File: config.mk
export PLATFORM = ihp-sg13g2
export DESIGN_NAME = uart_tx_param
export DESIGN_NICKNAME = d
export VERILOG_FILES = /design/src/rtl/uart_pkg.sv /design/src/rtl/uart_baud_gen.sv /design/src/rtl/uart_tx_param.sv
export SDC_FILE = /design/constraint.sdc
export NUM_CORES = 1
export LEC_CHECK = 0
export BUFFER_PORTS_ARGS = -buffer_cell sg13g2_buf_2
export CORE_MARGIN = 18
export CORE_UTILIZATION = 63
export DETAILED_ROUTE_END_ITERATION = 16
export PLACE_DENSITY_LB_ADDON = 0.3
export SLEW_MARGIN = 20
export SYNTH_ARGS = -nofsm -noshare
export SYNTH_HDL_FRONTEND = slang
export SYNTH_HIERARCHICAL = 1
export SYNTH_SLANG_ARGS = --single-unit
File: constraint.sdc
create_clock -name Clk -period 5.04 [get_ports Clk]
set_input_delay 1.008 -clock Clk [delete_from_list [all_inputs] [get_ports Clk]]
set_output_delay 1.008 -clock Clk [all_outputs]
set_load 0.005 [all_outputs]
File: src/rtl/uart_pkg.sv
// uart_pkg: shared definitions for the parametrised UART TX (and future RX).
//   - Parity mode encodings (2'b11 is treated as no parity).
//   - Transmit state enumeration.
//   - Minimum data width and a helper that clamps a requested width.
package uart_pkg;

    localparam logic [1:0] PAR_NONE = 2'b00;
    localparam logic [1:0] PAR_EVEN = 2'b01;
    localparam logic [1:0] PAR_ODD  = 2'b10;

    localparam int unsigned NBITS_MIN = 5;

    typedef enum logic [2:0] {
        IDLE,
        START,
        DATA,
        PARITY,
        STOP
    } tx_state_e;

    // Requested data width forced into NBITS_MIN..max_bits.
    function automatic int unsigned clamp_nbits(input logic [3:0]  nbits,
                                                input int unsigned max_bits);
        int unsigned n;
        n = 32'(nbits);
        if (n < NBITS_MIN) begin
            n = NBITS_MIN;
        end else if (n > max_bits) begin
            n = max_bits;
        end
        return n;
    endfunction

endpackage

File: src/rtl/uart_baud_gen.sv
// uart_baud_gen: bit-period counter shared by the UART TX and RX.
//   Clk  - system clock
//   Rst  - synchronous active-high reset, clears the counter
//   clr  - restart the bit period (takes priority over en)
//   en   - count enable
//   tick - high in the last cycle (count CLKS_PER_BIT-1) of each bit period
module uart_baud_gen #(
    parameter int unsigned CLKS_PER_BIT = 434
) (
    input  logic Clk,
    input  logic Rst,
    input  logic clr,
    input  logic en,
    output logic tick
);

    localparam int unsigned     CW   = (CLKS_PER_BIT > 1) ? $clog2(CLKS_PER_BIT) : 1;
    localparam logic [CW-1:0]   LAST = CW'(CLKS_PER_BIT - 1);

    logic [CW-1:0] cnt_q;
    logic [CW-1:0] cnt_d;

    always_comb begin
        cnt_d = cnt_q;
        if (clr) begin
            cnt_d = '0;
        end else if (en) begin
            cnt_d = (cnt_q == LAST) ? '0 : cnt_q + CW'(1);
        end
    end

    assign tick = en && !clr && (cnt_q == LAST);

    always_ff @(posedge Clk) begin
        if (Rst) begin
            cnt_q <= '0;
        end else begin
            cnt_q <= cnt_d;
        end
    end

endmodule

File: src/rtl/uart_tx_param.sv
// uart_tx_param: parametrised UART transmitter with valid/ready input.
//   Clk     - system clock
//   Rst     - synchronous active-high reset (aborts any frame in flight)
//   TxData  - word to send, LSB first
//   NBits   - data bits per frame, clamped to 5..DATA_BITS_MAX
//   Parity  - 00 none, 01 even, 10 odd, 11 none
//   TwoStop - 0 one stop bit, 1 two stop bits
//   TxValid - upstream offers a word
//   TxReady - word accepted on TxValid & TxReady (idle only)
//   Tx      - serial line, idle high
//   TxBusy  - frame in progress
//   TxDone  - one-cycle pulse in the final cycle of the last stop bit
module uart_tx_param
    import uart_pkg::*;
#(
    parameter int unsigned CLKS_PER_BIT  = 434,
    parameter int unsigned DATA_BITS_MAX = 8
) (
    input  logic                     Clk,
    input  logic                     Rst,
    input  logic [DATA_BITS_MAX-1:0] TxData,
    input  logic [3:0]               NBits,
    input  logic [1:0]               Parity,
    input  logic                     TwoStop,
    input  logic                     TxValid,
    output logic                     TxReady,
    output logic                     Tx,
    output logic                     TxBusy,
    output logic                     TxDone
);

    localparam int unsigned IW = (DATA_BITS_MAX > 1) ? $clog2(DATA_BITS_MAX) : 1;

    tx_state_e                state_q, state_d;
    logic                     tx_q, tx_d;
    logic                     ready_q, ready_d;
    logic                     busy_q, busy_d;
    logic [DATA_BITS_MAX-1:0] data_q, data_d;
    logic [IW-1:0]            last_idx_q, last_idx_d;
    logic [IW-1:0]            bit_idx_q, bit_idx_d;
    logic                     par_en_q, par_en_d;
    logic                     par_bit_q, par_bit_d;
    logic                     two_stop_q, two_stop_d;
    logic                     stop_idx_q, stop_idx_d;

    logic                     accept;
    logic                     tick;
    logic                     frame_end;
    int unsigned              n_acc;
    logic                     xor_acc;
    logic                     par_en_acc;
    logic                     par_odd_acc;

    uart_baud_gen #(
        .CLKS_PER_BIT(CLKS_PER_BIT)
    ) u_baud (
        .Clk  (Clk),
        .Rst  (Rst),
        .clr  (accept),
        .en   (busy_q),
        .tick (tick)
    );

    assign accept = ready_q && TxValid;

    // Frame parameters evaluated from the live inputs, latched on acceptance.
    // Parity only covers the bits that will actually be sent.
    always_comb begin
        n_acc   = clamp_nbits(NBits, DATA_BITS_MAX);
        xor_acc = 1'b0;
        for (int unsigned i = 0; i < DATA_BITS_MAX; i++) begin
            if (i < n_acc) begin
                xor_acc = xor_acc ^ TxData[i];
            end
        end
        par_en_acc  = 1'b0;
        par_odd_acc = 1'b0;
        case (Parity)
            PAR_EVEN: par_en_acc = 1'b1;
            PAR_ODD: begin
                par_en_acc  = 1'b1;
                par_odd_acc = 1'b1;
            end
            PAR_NONE: par_en_acc = 1'b0;
            default:  par_en_acc = 1'b0;
        endcase
    end

    always_comb begin
        state_d    = state_q;
        data_d     = data_q;
        last_idx_d = last_idx_q;
        bit_idx_d  = bit_idx_q;
        par_en_d   = par_en_q;
        par_bit_d  = par_bit_q;
        two_stop_d = two_stop_q;
        stop_idx_d = stop_idx_q;

        unique case (state_q)
            IDLE: begin
                if (accept) begin
                    data_d     = TxData;
                    last_idx_d = IW'(n_acc - 1);
                    bit_idx_d  = '0;
                    par_en_d   = par_en_acc;
                    par_bit_d  = xor_acc ^ par_odd_acc;
                    two_stop_d = TwoStop;
                    stop_idx_d = 1'b0;
                    state_d    = START;
                end
            end
            START: begin
                if (tick) begin
                    state_d = DATA;
                end
            end
            DATA: begin
                if (tick) begin
                    if (bit_idx_q == last_idx_q) begin
                        state_d = par_en_q ? PARITY : STOP;
                    end else begin
                        bit_idx_d = bit_idx_q + IW'(1);
                    end
                end
            end
            PARITY: begin
                if (tick) begin
                    state_d = STOP;
                end
            end
            STOP: begin
                if (tick) begin
                    if (stop_idx_q == two_stop_q) begin
                        state_d = IDLE;
                    end else begin
                        stop_idx_d = 1'b1;
                    end
                end
            end
            default: state_d = IDLE;
        endcase

        // Line and handshake outputs are decoded from the next state so the
        // registered values line up with the state they belong to.
        unique case (state_d)
            IDLE:    tx_d = 1'b1;
            START:   tx_d = 1'b0;
            DATA:    tx_d = data_d[bit_idx_d];
            PARITY:  tx_d = par_bit_d;
            STOP:    tx_d = 1'b1;
            default: tx_d = 1'b1;
        endcase
        ready_d = (state_d == IDLE);
        busy_d  = (state_d != IDLE);
    end

    always_ff @(posedge Clk) begin
        if (Rst) begin
            state_q    <= IDLE;
            tx_q       <= 1'b1;
            ready_q    <= 1'b0;
            busy_q     <= 1'b0;
            data_q     <= '0;
            last_idx_q <= '0;
            bit_idx_q  <= '0;
            par_en_q   <= 1'b0;
            par_bit_q  <= 1'b0;
            two_stop_q <= 1'b0;
            stop_idx_q <= 1'b0;
        end else begin
            state_q    <= state_d;
            tx_q       <= tx_d;
            ready_q    <= ready_d;
            busy_q     <= busy_d;
            data_q     <= data_d;
            last_idx_q <= last_idx_d;
            bit_idx_q  <= bit_idx_d;
            par_en_q   <= par_en_d;
            par_bit_q  <= par_bit_d;
            two_stop_q <= two_stop_d;
            stop_idx_q <= stop_idx_d;
        end
    end

    // TxDone has to coincide with the last stop-bit cycle, which is only
    // known from the baud tick in that same cycle, so it is decoded from
    // registered state rather than held in its own flop. Suppressed while
    // Rst is asserted so an aborted frame never reports completion.
    assign frame_end = (state_q == STOP) && tick && (stop_idx_q == two_stop_q);

    assign Tx      = tx_q;
    assign TxReady = ready_q;
    assign TxBusy  = busy_q;
    assign TxDone  = frame_end && !Rst;

endmodule

# After elaboration in Yosys (flattened, before gate mapping)
# Index checks and enable logic that the tools add are counted.
[op_classes] addsub=3 multipliers=0 div=0 order_cmp=11 n_eq_ne=15 shifts=0 mux=37 bitwise=8 reduce_logical=16
[ops] cell="$mux W3" n=11
[ops] cell="$lt A1 B32 Y1 const A" n=1
[ops] cell="$lt A3 B4 Y1 const A" n=4
[ops] cell="$mux W1" n=16
[ops] cell="$mux W8" n=2
[ops] cell="$pmux W3 S5" n=1
[ops] cell="$eq A3 B2 Y1 const B" n=4
[ops] cell="$add A9 B1 Y9 const B" n=1
[ops] cell="$eq A9 B9 Y1 const B" n=1
[ops] cell="$mux W9" n=1
[ops] cell="$lt A2 B4 Y1 const A" n=2
[ops] cell="$mux W4" n=2
[ops] cell="$xor A1 B1 Y1" n=8
[ops] cell="$eq A3 B1 Y1 const B" n=2
[ops] cell="$logic_and A1 B1 Y1" n=6
[ops] cell="$logic_not A3 Y1" n=2
[ops] cell="$pmux W3 S2" n=1
[ops] cell="$gt A4 B4 Y1 const B" n=1
[ops] cell="$lt A1 B4 Y1 const A" n=1
[ops] cell="$lt A3 B4 Y1 const B" n=1
[ops] cell="$lt A4 B3 Y1 const B" n=1
[ops] cell="$ne A2 B2 Y1 const B" n=2
[ops] cell="$reduce_and A4 Y1" n=1
[ops] cell="$reduce_or A2 Y1" n=2
[ops] cell="other kinds (15)" n=16
[totals] register_bits=33 latchBits=0 ramBits=0 rom_bits=0 inputBits=18 out_inout_bits=4 mem_count=0

# Logic depth before layout (Yosys ltp)
# Gate-level depths: netlist (run 1).
[logic_depth] ltp_word=23 mapped_depth=10

# Modules after synthesis
# The synthesis (run 1) kept the hierarchy.
[modules_own_cells] mod="uart_tx_param" instances=1 cells_each=185 area_per_inst_um2=2668.8
[modules_own_cells] mod="uart_baud_gen" instances=1 cells_each=52 area_per_inst_um2=856.4

# Worst setup path after synthesis (run 1)
# No wires, ideal clock.
[synth_timing] path_kind="input to output" from="input TxValid" to="output TxDone" arrival_time_ns=1.560 slack_ns=2.472 cell_stages=5 path_buffers=1 cell_sequence="and2_1 -> buf_1 -> nor2_1 -> nand2_1 -> nor3_1"
[synth_via] elab_chain_cells=7
[synth_rtl] item="from (decl)" line_no="uart_tx_param.sv:25" text="input logic TxValid,"
[synth_rtl] item="$logic_and A1 B1 Y1" line_no="uart_tx_param.sv:64" text="assign accept = ready_q && TxValid;"
[synth_rtl] item="net accept" line_no="uart_tx_param.sv:46" text="logic accept;"
[synth_rtl] item="$logic_not A1 Y1" line_no="uart_baud_gen.sv:32" text="assign tick = en && !clr && (cnt_q == LAST);"
[synth_rtl] item="$logic_and A1 B1 Y1 (2 in series)" line_no="uart_baud_gen.sv:32"
[synth_rtl] item="net tick" line_no="uart_tx_param.sv:47" text="logic tick;"
[synth_rtl] item="$logic_and A1 B1 Y1 (2 in series)" line_no="uart_tx_param.sv:189" text="assign frame_end = (state_q == STOP) && tick && (stop_idx_q == two_stop_q);"
[synth_rtl] item="$logic_and A1 B1 Y1" line_no="uart_tx_param.sv:194" text="assign TxDone = frame_end && !Rst;"
[synth_rtl] item="to (decl)" line_no="uart_tx_param.sv:29" text="output logic TxDone"
# The timed path passes the listed nets, and every way through them passes these cells.

# Final worst setup path (run 1)
[layout_timing] from="input TxValid" to="output TxDone"
[layout_via] elab_chain_cells=7
[layout_rtl] item="$logic_and A1 B1 Y1" line_no="uart_tx_param.sv:64"
[layout_rtl] item="$logic_not A1 Y1" line_no="uart_baud_gen.sv:32"
[layout_rtl] item="$logic_and A1 B1 Y1 (2 in series)" line_no="uart_baud_gen.sv:32"
[layout_rtl] item="net tick" line_no="uart_tx_param.sv:47"
[layout_rtl] item="$logic_and A1 B1 Y1 (2 in series)" line_no="uart_tx_param.sv:189"
[layout_rtl] item="$logic_and A1 B1 Y1" line_no="uart_tx_param.sv:194"
# The timed path passes the listed nets, and every way through them passes these cells.

==> flow_summary.yaml, run 1 <==
clock_network:
  numCtsBuffers: 9
  post_cts.repair.setup_buffers: 0
  cts.htree.levels: 3
  cts_resized: 0
  cts_root_buf: "sg13g2_buf_4"
  clk-insertion-delay-late_ns: 0.22
  cts.hold.buffers_added: 0
  cts_tree: "done"
  clk_transition_reported_paths_ns: 0.04
  clk_buf_depth: 2
  clock_sink_count: 33
synth:
  yosys_register_bits: 33
  synthFlopType: "sg13g2_dfrbpq_1"
  syn_warnings: 4
  synth.top_cells.by_area: "sg13g2_dfrbpq_1 46%, sg13g2_nor2_1 6.8%, sg13g2_nand2_1 6.6%"
  synthesis.area_per_instance_sq_um: 14.9
  ys_seq_area_share_pct: 45.9
  synth_area_sq_um: 3530
  netlist_instances: 237
  synth_area_leader_cell: "sg13g2_dfrbpq_1"
  synthDominantCellAreaShare_pct: 45.9
  yosys-top-cells-count: "33 x sg13g2_dfrbpq_1, 33 x sg13g2_nor2_1, 32 x sg13g2_nand2_1"
  synth.distinct_cells: 28
worst_setup_path:
  timing.critical_path.to_type: "output port"
  setup.worst_path.start_class: "input pin"
  setup.worst_path.start: "TxValid"
  cp_num_cells: 6
  worst_ep_arrival_time_ns: 1.78
  critPathCapture: "TxDone"
  critical_path.n_buffers_inverters: 2
  critPathMaxStageDelay_ns: 0.23
  crit_type: "input pin to output port"
  worstRegToRegCells: 10
  timing.critical_path.fanout_max: 7
  r2r_end: "Tx"
  crit_path_top_delay_cell: "sg13g2_nor2_1"
  critical_path.cell_chain: "buf_2 -> and2_1 -> nor2_1 -> nand2_1 -> nor3_1 -> buf_2"
  regToRegSetupSlack_ns: 2.90
  timing.critical_path.max_delay_family: "simple AND/OR/NAND/NOR gates"
  critical-path-top-cell-by-count: "sg13g2_buf_2"
  regToRegStartpoint: "TxBusy"
  critical_path_required_ns: 4.03
drt:
  remaining_drc_errors: 0
  wl_per_cell_um: 20.0
  avgViaCountPerCell: 5.75
  route.final.wire_length_um: 6090
  routedLengthmetal2_um: 3390
  final_antenna_net_count: 0
  drt_pre_antenna_iters: 4
  drtIter0Drc: 92
  metal4_length_um: 247
  metal3_wirelength_from_detailed_routing_um: 2450
  via_count: 1749
hold_path:
  hold_class: "flip-flop to flip-flop"
grt:
  grt_pass1_wl_um: 10300
  first_global_vias: 1783
  grt_antenna_before_repair: 0
  grt_overflow_total: 0
  groute.usage.overall_pct: 7.58
  grt_max_degree: 9
placement:
  detailedPlace.worstSlack_ns: 2.27
  portBuffers: 21
  dp_hpwl_um: 4700
  gp_routability_congestion: 0.477
run_status:
  status: "finished, final reports clean"
final_layout:
  multi_input_gate_area_in_the_final_layout_sq_um: 1750
  final-seq-area_sq_um: 1620
  share_of_layout_cells_above_drive_strength_1_pct: 11.8
  fin_nets: 317
  antenna_cells: 0
  n_fill_cell: 244
  area_growth_pct: 16.0
power_and_ir_drop:
  cellLeakagePower_nw: 97.6
  cellPowerDensity_nw_per_um2: 136
  max-vdd-ir-drop_mv: 1.14
floorplan:
  site_row_count: 19
  start_util_pct: 66.0
  io_pins: 22
  full_die_area_sq_um: 12300
  core_area_sq_um: 5340
  tapCellCount: 0
  die_w_um: 111
  die-height_um: 111
job:
  max-cap-violations: 0
sta:
  timing.final.max_slew_violations: 0
  timing.final.crit_period_ns: 2.79
  pins_over_their_fanout_limit: 0
  final.setup_skew_ns: 0.00470
  post-route-worst-setup-slack_ns: 2.25
  slew_worst_pin_ns: 0.380
  rsz_0062_raised_after_global_routing: "false"
  hold_viol_final: 0
  timing.slew.headroom_pct: 84.9
  finalSetupTns_ns: 0
  peak_clock_frequency_supported_by_timing_ghz: 0.359
  timing.final.setup_violations: 0
  tcrit_tclk_final_pct: 55.3
[where the power goes]
group,switching (W),internal [W],total (W)
sequential,0.00000521,0.000365,0.000371
combinational,0.0000288,0.0000219,0.0000507
clock,0.0000662,0.0000695,0.000136
total,0.000100,0.000457,0.000557
[logic make-up after synthesis]
| logic type | synth area share [%] |
|---|---|
| other | 0.412 |
| muxes | 3.24 |
| buffers and inverters | 4.07 |
| AOI/OAI and AO/OA | 11.1 |
| xor gates and xnor gates | 7.41 |
| DFF | 45.9 |
| and+or+nand+nor | 27.9 |
[metal layers]
| metal | track usage [%] | vias to the layer above | share of wire [%] |
|---|---|---|---|
| Metal1 | - | 922 | - |
| Metal5 | 0 | - | 0 |
| Metal3 | 10.7 | 48 | 40 |
| Metal4 | 0.158 | 0 | 4.1 |
| Metal2 | 20.8 | 779 | 56 |
[how the worst min path moves through the flow]
stage / start / endpoint / slack [ns] / cells after the start
floorplan: data_q[4] / data_q[4] / 0.28 / 2
global placement: data_q[2] / data_q[2] / 0.29 / 2
detailed placement: data_q[4] / data_q[4] / 0.29 / 2
CTS: data_q[2] / data_q[2] / 0.30 / 2
global route: data_q[2] / data_q[2] / 0.31 / 2
finish: data_q[2] / data_q[2] / 0.30 / 2
[state kept, by name, indices dropped and copies added (netlist names)]
signal and cells:
state_q 3, two_stop_q 1, u_baud/cnt_q 9, TxReady 1
Tx 1, stop_idx_q 1, par_bit_q 1, par_en_q 1
TxBusy 1, data_q 8, last_idx_q 3, bit_idx_q 3
[stage by stage]
stage	instances	area (sq um)	power [W]	utilization (%)	hold WS [ns]
final	304	4090	0.000557	76.5	0.300
after global routing	304	4090	0.000579	76.5	0.314
after CTS	304	4090	0.000559	76.5	0.305
after detailed placement	288	3920	0.000424	73.3	0.291
after global placement	288	3920	0.000423	73.3	0.288
after floorplan	268	3750	0.000409	-	0.278
[worst reg2reg max path, stage delays in order, from the launching register on]
cell and delay [ns]:
sg13g2_dfrbpq_1 0.27, sg13g2_and4_1 0.20, sg13g2_nand4_1 0.16, sg13g2_nor2_1 0.25, sg13g2_nand2b_1 0.15, sg13g2_nor3_1 0.22, sg13g2_a221oi_1 0.25, sg13g2_mux2_1 0.18
sg13g2_a221oi_1 0.14, sg13g2_a22oi_1 0.10, sg13g2_a22oi_1 0.09
[cells in the final DEF, fill, tap and decap left out, types with 2 or more instances in the layout]
| cell | instances |
|---|---|
| sg13g2_nor3_1 | 8 |
| sg13g2_a21oi_1 | 24 |
| sg13g2_or2_2 | 2 |
| sg13g2_nand2_1 | 32 |
| sg13g2_or2_1 | 3 |
| sg13g2_inv_1 | 20 |
| sg13g2_mux2_1 | 3 |
| sg13g2_nor2_1 | 33 |
| sg13g2_xor2_1 | 8 |
| sg13g2_buf_1 | 7 |
| sg13g2_and2_1 | 8 |
| sg13g2_tiehi | 33 |
| sg13g2_buf_2 | 21 |
| sg13g2_xnor2_1 | 10 |
| sg13g2_o21ai_1 | 8 |
| sg13g2_buf_4 | 9 |
| sg13g2_mux2_2 | 3 |
| sg13g2_nand2b_1 | 4 |
| sg13g2_nor2b_1 | 6 |
| sg13g2_dfrbpq_1 | 33 |
| sg13g2_nand3_1 | 8 |
| sg13g2_a22oi_1 | 4 |
| sg13g2_nand4_1 | 7 |
| sg13g2_a221oi_1 | 4 |
| sg13g2_nor4_1 | 2 |
[final cells by class]
class / instances / area share (%)
clock buffer: 9 / 3.20
clock inverter: 7 / 0.932
inverter: 13 / 1.73
multi-input combinational: 181 / 42.8
sequential: 33 / 39.5
tie: 33 / 5.86
timing repair buffer: 28 / 5.90
Note: power is estimated with default switching activity, not from simulation.
==> inputs of run 2 (changes only) <==
Settings changed: CORE_UTILIZATION 63 to 59.
Clock period 5.04 ns to 2.6 ns, I/O delays scaled along.
==> flow_summary.yaml, run 2 (synthesis gave the netlist of run 1 again) <==
run_status:
  status: "finished, final reports clean"
drt:
  metal3_wirelength_from_detailed_routing_um: 2600
  routedLengthmetal2_um: 3210
  final_antenna_net_count: 0
  wl_per_cell_um: 19.6
  remaining_drc_errors: 0
  drt_pre_antenna_iters: 4
  route.final.wire_length_um: 5970
  avgViaCountPerCell: 5.60
  via_count: 1701
  metal4_length_um: 156
  drtIter0Drc: 70
power_and_ir_drop:
  netSwitchingFraction_pct: 17.7
  max-vdd-ir-drop_mv: 3.56
  p_seq_share_pct: 66.7
  total_power_w: 0.00108
  cellLeakagePower_nw: 121
  cellPowerDensity_nw_per_um2: 263
  intPower_w: 0.000885
  clock_power_share_pct: 24.2
  power.share.combinational_pct: 9.1
  net-switching-power_w: 0.000191
sta:
  final.setup_skew_ns: 0.00514
  hold_viol_final: 0
  peak_clock_frequency_supported_by_timing_ghz: 0.481
  timing.slew.headroom_pct: 84.8
  finalSetupTns_ns: 0
  slew_worst_pin_ns: 0.382
  tcrit_tclk_final_pct: 80.0
  timing.final.max_slew_violations: 0
  timing.final.setup_violations: 0
  pins_over_their_fanout_limit: 0
  rsz_0062_raised_after_global_routing: "false"
  timing.final.crit_period_ns: 2.08
final_layout:
  post_layout_nonfiller_instances: 304
  stdcell_area_sq_um: 4090
  max_flop_register: "u_baud/cnt_q"
  biggestRegsByFlops: "u_baud/cnt_q (9), data_q (8)"
  layout.cells.most_common_list: "33 x sg13g2_dfrbpq_1, 33 x sg13g2_tiehi, 33 x sg13g2_nor2_1, 32 x sg13g2_nand2_1, 24 x sg13g2_a21oi_1"
  share_of_layout_cells_above_drive_strength_1_pct: 11.8
  fin_nets: 317
  largest_register_ff_count: 9
  antenna_cells: 0
  area_growth_pct: 16.0
clock_network:
  cts_tree: "done"
  clk_transition_reported_paths_ns: 0.04
  post_cts.repair.setup_buffers: 0
  clk_buf_depth: 2
  clk-insertion-delay-late_ns: 0.22
  clock_sink_count: 33
  cts_resized: 0
  cts.htree.levels: 3
  cts_root_buf: "sg13g2_buf_4"
  cts.hold.buffers_added: 0
  numCtsBuffers: 9
grt:
  grtUsagemetal2_pct: 17.7
  grt_max_degree: 9
  groute.usage.overall_pct: 7.02
  grt_antenna_before_repair: 0
  grt_overflow_total: 0
  grt-busiest-layer: "Metal2"
  grtUsagemetal3_pct: 11.1
  metal4_track_utilization_from_global_routing_pct: 0.0760
  grt_pass1_wl_um: 9790
  first_global_vias: 1744
floorplan:
  start_util_pct: 60.7
  site_row_count: 20
  die-height_um: 113
  die_w_um: 113
  io_pins: 22
  tapCellCount: 0
  full_die_area_sq_um: 12800
  core_area_sq_um: 5810
placement:
  post_dp_cell_area_sq_um: 3920
  portBuffers: 21
  placedCellCount: 288
  dp_hpwl_um: 4670
  gp_routability_congestion: 0.503
worst_setup_path:
  worst_ep_arrival_time_ns: 2.17
  setup.worst_path.start_class: "flip-flop"
  timing.critical_path.max_delay_family: "simple AND/OR/NAND/NOR gates"
  critical_path.cell_chain: "and4_1 -> nand4_1 -> nor2_1 -> nand2b_1 -> nor3_1 -> a221oi_1 -> mux2_1 -> a221oi_1 -> a22oi_1 -> a22oi_1"
  critical_path_required_ns: 2.69
  crit_type: "flip-flop to flip-flop"
  timing.critical_path.fanout_max: 7
  crit_path_top_delay_cell: "sg13g2_a221oi_1"
  critPathMaxStageDelay_ns: 0.26
  critical_path.n_buffers_inverters: 0
  timing.critical_path.to_type: "flip-flop"
job:
  max-cap-violations: 0
hold_path:
  hold_class: "flip-flop to flip-flop"
run 2: cell counts in the layout (fill, tap and decap cells not counted):
Identical to the previous run, type by type.
run 2: worst register-to-register path, stage delays in order (launching register included):
cell and delay, ns:
sg13g2_dfrbpq_1 0.25, sg13g2_and4_1 0.20, sg13g2_nand4_1 0.13, sg13g2_nor2_1 0.24
sg13g2_nand2b_1 0.14, sg13g2_nor3_1 0.23, sg13g2_a221oi_1 0.26, sg13g2_mux2_1 0.18
sg13g2_a221oi_1 0.15, sg13g2_a22oi_1 0.10, sg13g2_a22oi_1 0.07
run 2: routing by layer:
metal,up-vias,share of wire (%)
Metal1,921,-
Metal5,-,0.050
Metal3,35,43
Metal4,2,2.6
Metal2,743,54
run 2: final cells by class:
type / instances / area, sq um
Clock buffer: 9 / 131
Timing Repair Buffer: 28 / 241
Sequential cell: 33 / 1620
Tie cell: 33 / 240
Inverter: 13 / 70.8
Multi-Input combinational cell: 181 / 1750
Clock inverter: 7 / 38.1
Fill cell: 306 / 1720
run 2: metrics by stage:
stage               setup slack [ns]  utilization, %  hold WS [ns]
floorplan                      0.676               -         0.278
global placement               0.532            67.5         0.288
detailed placement             0.458            67.5         0.294
CTS                            0.561            70.4         0.305
global route                   0.342            70.4         0.322
finish                         0.520            70.4         0.299
run 2: worst paths after layout:
path                   startpoint        end  slack, ns  depth (start not counted)
hold / removal          data_q[5]  data_q[5]       0.30                          2
setup / recovery  u_baud/cnt_q[0]         Tx       0.52                         10
setup reg to reg  u_baud/cnt_q[0]         Tx       0.52                         10
hold reg to reg         data_q[5]  data_q[5]       0.30                          2
run 2: power groups by stage:
| stage | Clock, W | Combinational, W | Sequential, W |
|---|---|---|---|
| finish | 0.000261 | 0.0000977 | 0.000718 |
| global route | 0.000289 | 0.000110 | 0.000719 |
| CTS | 0.000264 | 0.0000967 | 0.000718 |
| detailed placement | 0 | 0.0000960 | 0.000726 |
| global placement | 0 | 0.0000946 | 0.000725 |
| floorplan | 0 | 0.0000704 | 0.000723 |
==> inputs of run 3 (changes only) <==
Clock period 2.6 ns to 2.05 ns, I/O delays scaled along.
==> flow_summary.yaml, run 3 (synthesis gave the netlist of run 1 again) <==
run_status:
  status: "finished, final reports clean"
power_and_ir_drop:
  cellLeakagePower_nw: 119
  p_seq_share_pct: 66.4
  max-vdd-ir-drop_mv: 2.77
  power.share.combinational_pct: 9.2
  net-switching-power_w: 0.000248
  clock_power_share_pct: 24.4
  cellPowerDensity_nw_per_um2: 331
  netSwitchingFraction_pct: 18.1
  intPower_w: 0.00112
placement:
  gp_routability_congestion: 0.501
  portBuffers: 21
  dp_hpwl_um: 4920
  post_dp_cell_area_sq_um: 3960
grt:
  grt_antenna_before_repair: 0
  grt_overflow_total: 0
  grt_max_degree: 9
  grt_pass1_wl_um: 10300
  first_global_vias: 1743
  groute.usage.overall_pct: 7.35
sta:
  tcrit_tclk_final_pct: 92.3
  timing.final.crit_period_ns: 1.89
  timing.final.max_slew_violations: 0
  timing.final.setup_violations: 0
  pins_over_their_fanout_limit: 0
  hold_viol_final: 0
  slew_worst_pin_ns: 0.249
  rsz_0062_raised_after_global_routing: "false"
  finalSetupTns_ns: 0
  peak_clock_frequency_supported_by_timing_ghz: 0.528
  timing.slew.headroom_pct: 90.1
  final.setup_skew_ns: 0.00508
final_layout:
  final-seq-area_sq_um: 1620
  finish.utilization_pct: 71.5
  fin_nets: 324
  share_of_layout_cells_above_drive_strength_1_pct: 12.5
  stdcell_area_sq_um: 4150
  multi_input_gate_area_in_the_final_layout_sq_um: 1760
  largest_register_ff_count: 9
  area_growth_pct: 17.7
  max_flop_register: "u_baud/cnt_q"
  layout.cells.most_common_list: "33 x sg13g2_dfrbpq_1, 33 x sg13g2_tiehi, 33 x sg13g2_nor2_1, 32 x sg13g2_nand2_1, 24 x sg13g2_a21oi_1"
  biggestRegsByFlops: "u_baud/cnt_q (9), data_q (8)"
  n_fill_cell: 302
  antenna_cells: 0
drt:
  drtIter0Drc: 99
  metal3_wirelength_from_detailed_routing_um: 2660
  metal4_length_um: 264
  avgViaCountPerCell: 5.64
  drt_pre_antenna_iters: 4
  wl_per_cell_um: 20.4
  routedLengthmetal2_um: 3430
  final_antenna_net_count: 0
  route.final.wire_length_um: 6350
  remaining_drc_errors: 0
  via_count: 1754
clock_network:
  clk_transition_reported_paths_ns: 0.04
  clk-insertion-delay-late_ns: 0.22
  clk_buf_depth: 2
  cts.hold.buffers_added: 0
  cts_tree: "done"
  numCtsBuffers: 9
  cts_root_buf: "sg13g2_buf_4"
  clock_sink_count: 33
  cts.htree.levels: 3
worst_setup_path:
  worst_ep_arrival_time_ns: 1.99
  regToRegSetupSlack_ns: 0.16
  timing.critical_path.max_delay_family: "simple AND/OR/NAND/NOR gates"
  critical_path.cell_chain: "and4_1 -> nand4_1 -> nor2_1 -> nor2b_1 -> a21oi_1 -> a221oi_1 -> buf_2 -> mux2_1 -> a221oi_1 -> a22oi_1 -> a22oi_1"
  crit_path_top_delay_cell: "sg13g2_dfrbpq_1"
  critPathMaxStageDelay_ns: 0.24
  r2r_end: "Tx"
  timing.critical_path.to_type: "flip-flop"
  critical_path_required_ns: 2.15
  regToRegStartpoint: "u_baud/cnt_q[0]"
  timing.critical_path.fanout_max: 6
  worstRegToRegCells: 11
  crit_type: "flip-flop to flip-flop"
  setup.worst_path.start_class: "flip-flop"
  critical_path.n_buffers_inverters: 1
floorplan:
  core_area_sq_um: 5810
  tapCellCount: 0
  die-height_um: 113
  die_w_um: 113
  io_pins: 22
  site_row_count: 20
  full_die_area_sq_um: 12800
  start_util_pct: 60.7
hold_path:
  worst_hold_startpoint: "data_q[6]"
  hold_class: "flip-flop to flip-flop"
  worstHoldPathCells: 2
  hold_path_end: "data_q[6]"
job:
  max-cap-violations: 0
==> run 3: repair_timing <==
action,in CTS,in global routing
setup buffers,0,2
resized for setup,0,1
setup endpoints to repair,0,1
==> run 3: final cells by class <==
| type | instances | share of cell area [%] |
|---|---|---|
| Clock inverter | 7 | 0.918 |
| Multi-Input combinational cell | 181 | 42.4 |
| Timing Repair Buffer | 35 | 7.13 |
| Clock buffer | 9 | 3.15 |
| Inverter | 13 | 1.71 |
| Tie cell | 33 | 5.77 |
| Sequential cell | 33 | 39.0 |
==> run 3: power by group through the flow <==
stage	Combinational, W	Clock (W)	Sequential (W)
after detailed placement	0.000123	0	0.000921
after CTS	0.000124	0.000343	0.000910
final	0.000126	0.000336	0.000911
after floorplan	0.0000893	0	0.000917
after global routing	0.000141	0.000374	0.000912
after global placement	0.000121	0	0.000920
==> run 3: how the worst max path moves through the flow <==
stage / startpoint / end / cells after the start
floorplan: TxValid / Tx / 10
global placement: TxValid / Tx / 10
detailed placement: u_baud/cnt_q[0] / Tx / 10
CTS: u_baud/cnt_q[0] / Tx / 10
global route: u_baud/cnt_q[0] / Tx / 11
finish: u_baud/cnt_q[0] / Tx / 11
==> run 3: worst register-to-register path, delay by kind of cell (launching register included) <==
family / cells / stage delay (ns)
AO/OA/AOI/OAI: 5 / 0.52
multiplexers: 1 / 0.18
AND/OR/NAND/NOR: 4 / 0.69
flip-flops: 1 / 0.24
buffers and inverters: 1 / 0.14
==> run 3: metrics by stage <==
step / instances / power (W) / setup slack, ns / hold WS (ns)
after CTS: 309 / 0.00138 / 0.0968 / 0.303
after global routing: 311 / 0.00143 / 0.0360 / 0.325
after global placement: 293 / 0.00104 / 0.267 / 0.288
after floorplan: 268 / 0.00101 / 0.236 / 0.278
after detailed placement: 293 / 0.00104 / 0.127 / 0.291
final: 311 / 0.00137 / 0.157 / 0.299
==> run 3: routing by layer <==
layer / share of wire (%) / up-vias / track usage [%]
Metal5: 0 / - / 0
Metal4: 4.2 / 0 / 0
Metal3: 42 / 42 / 10.9
Metal2: 54 / 777 / 19.5
Metal1: - / 935 / -
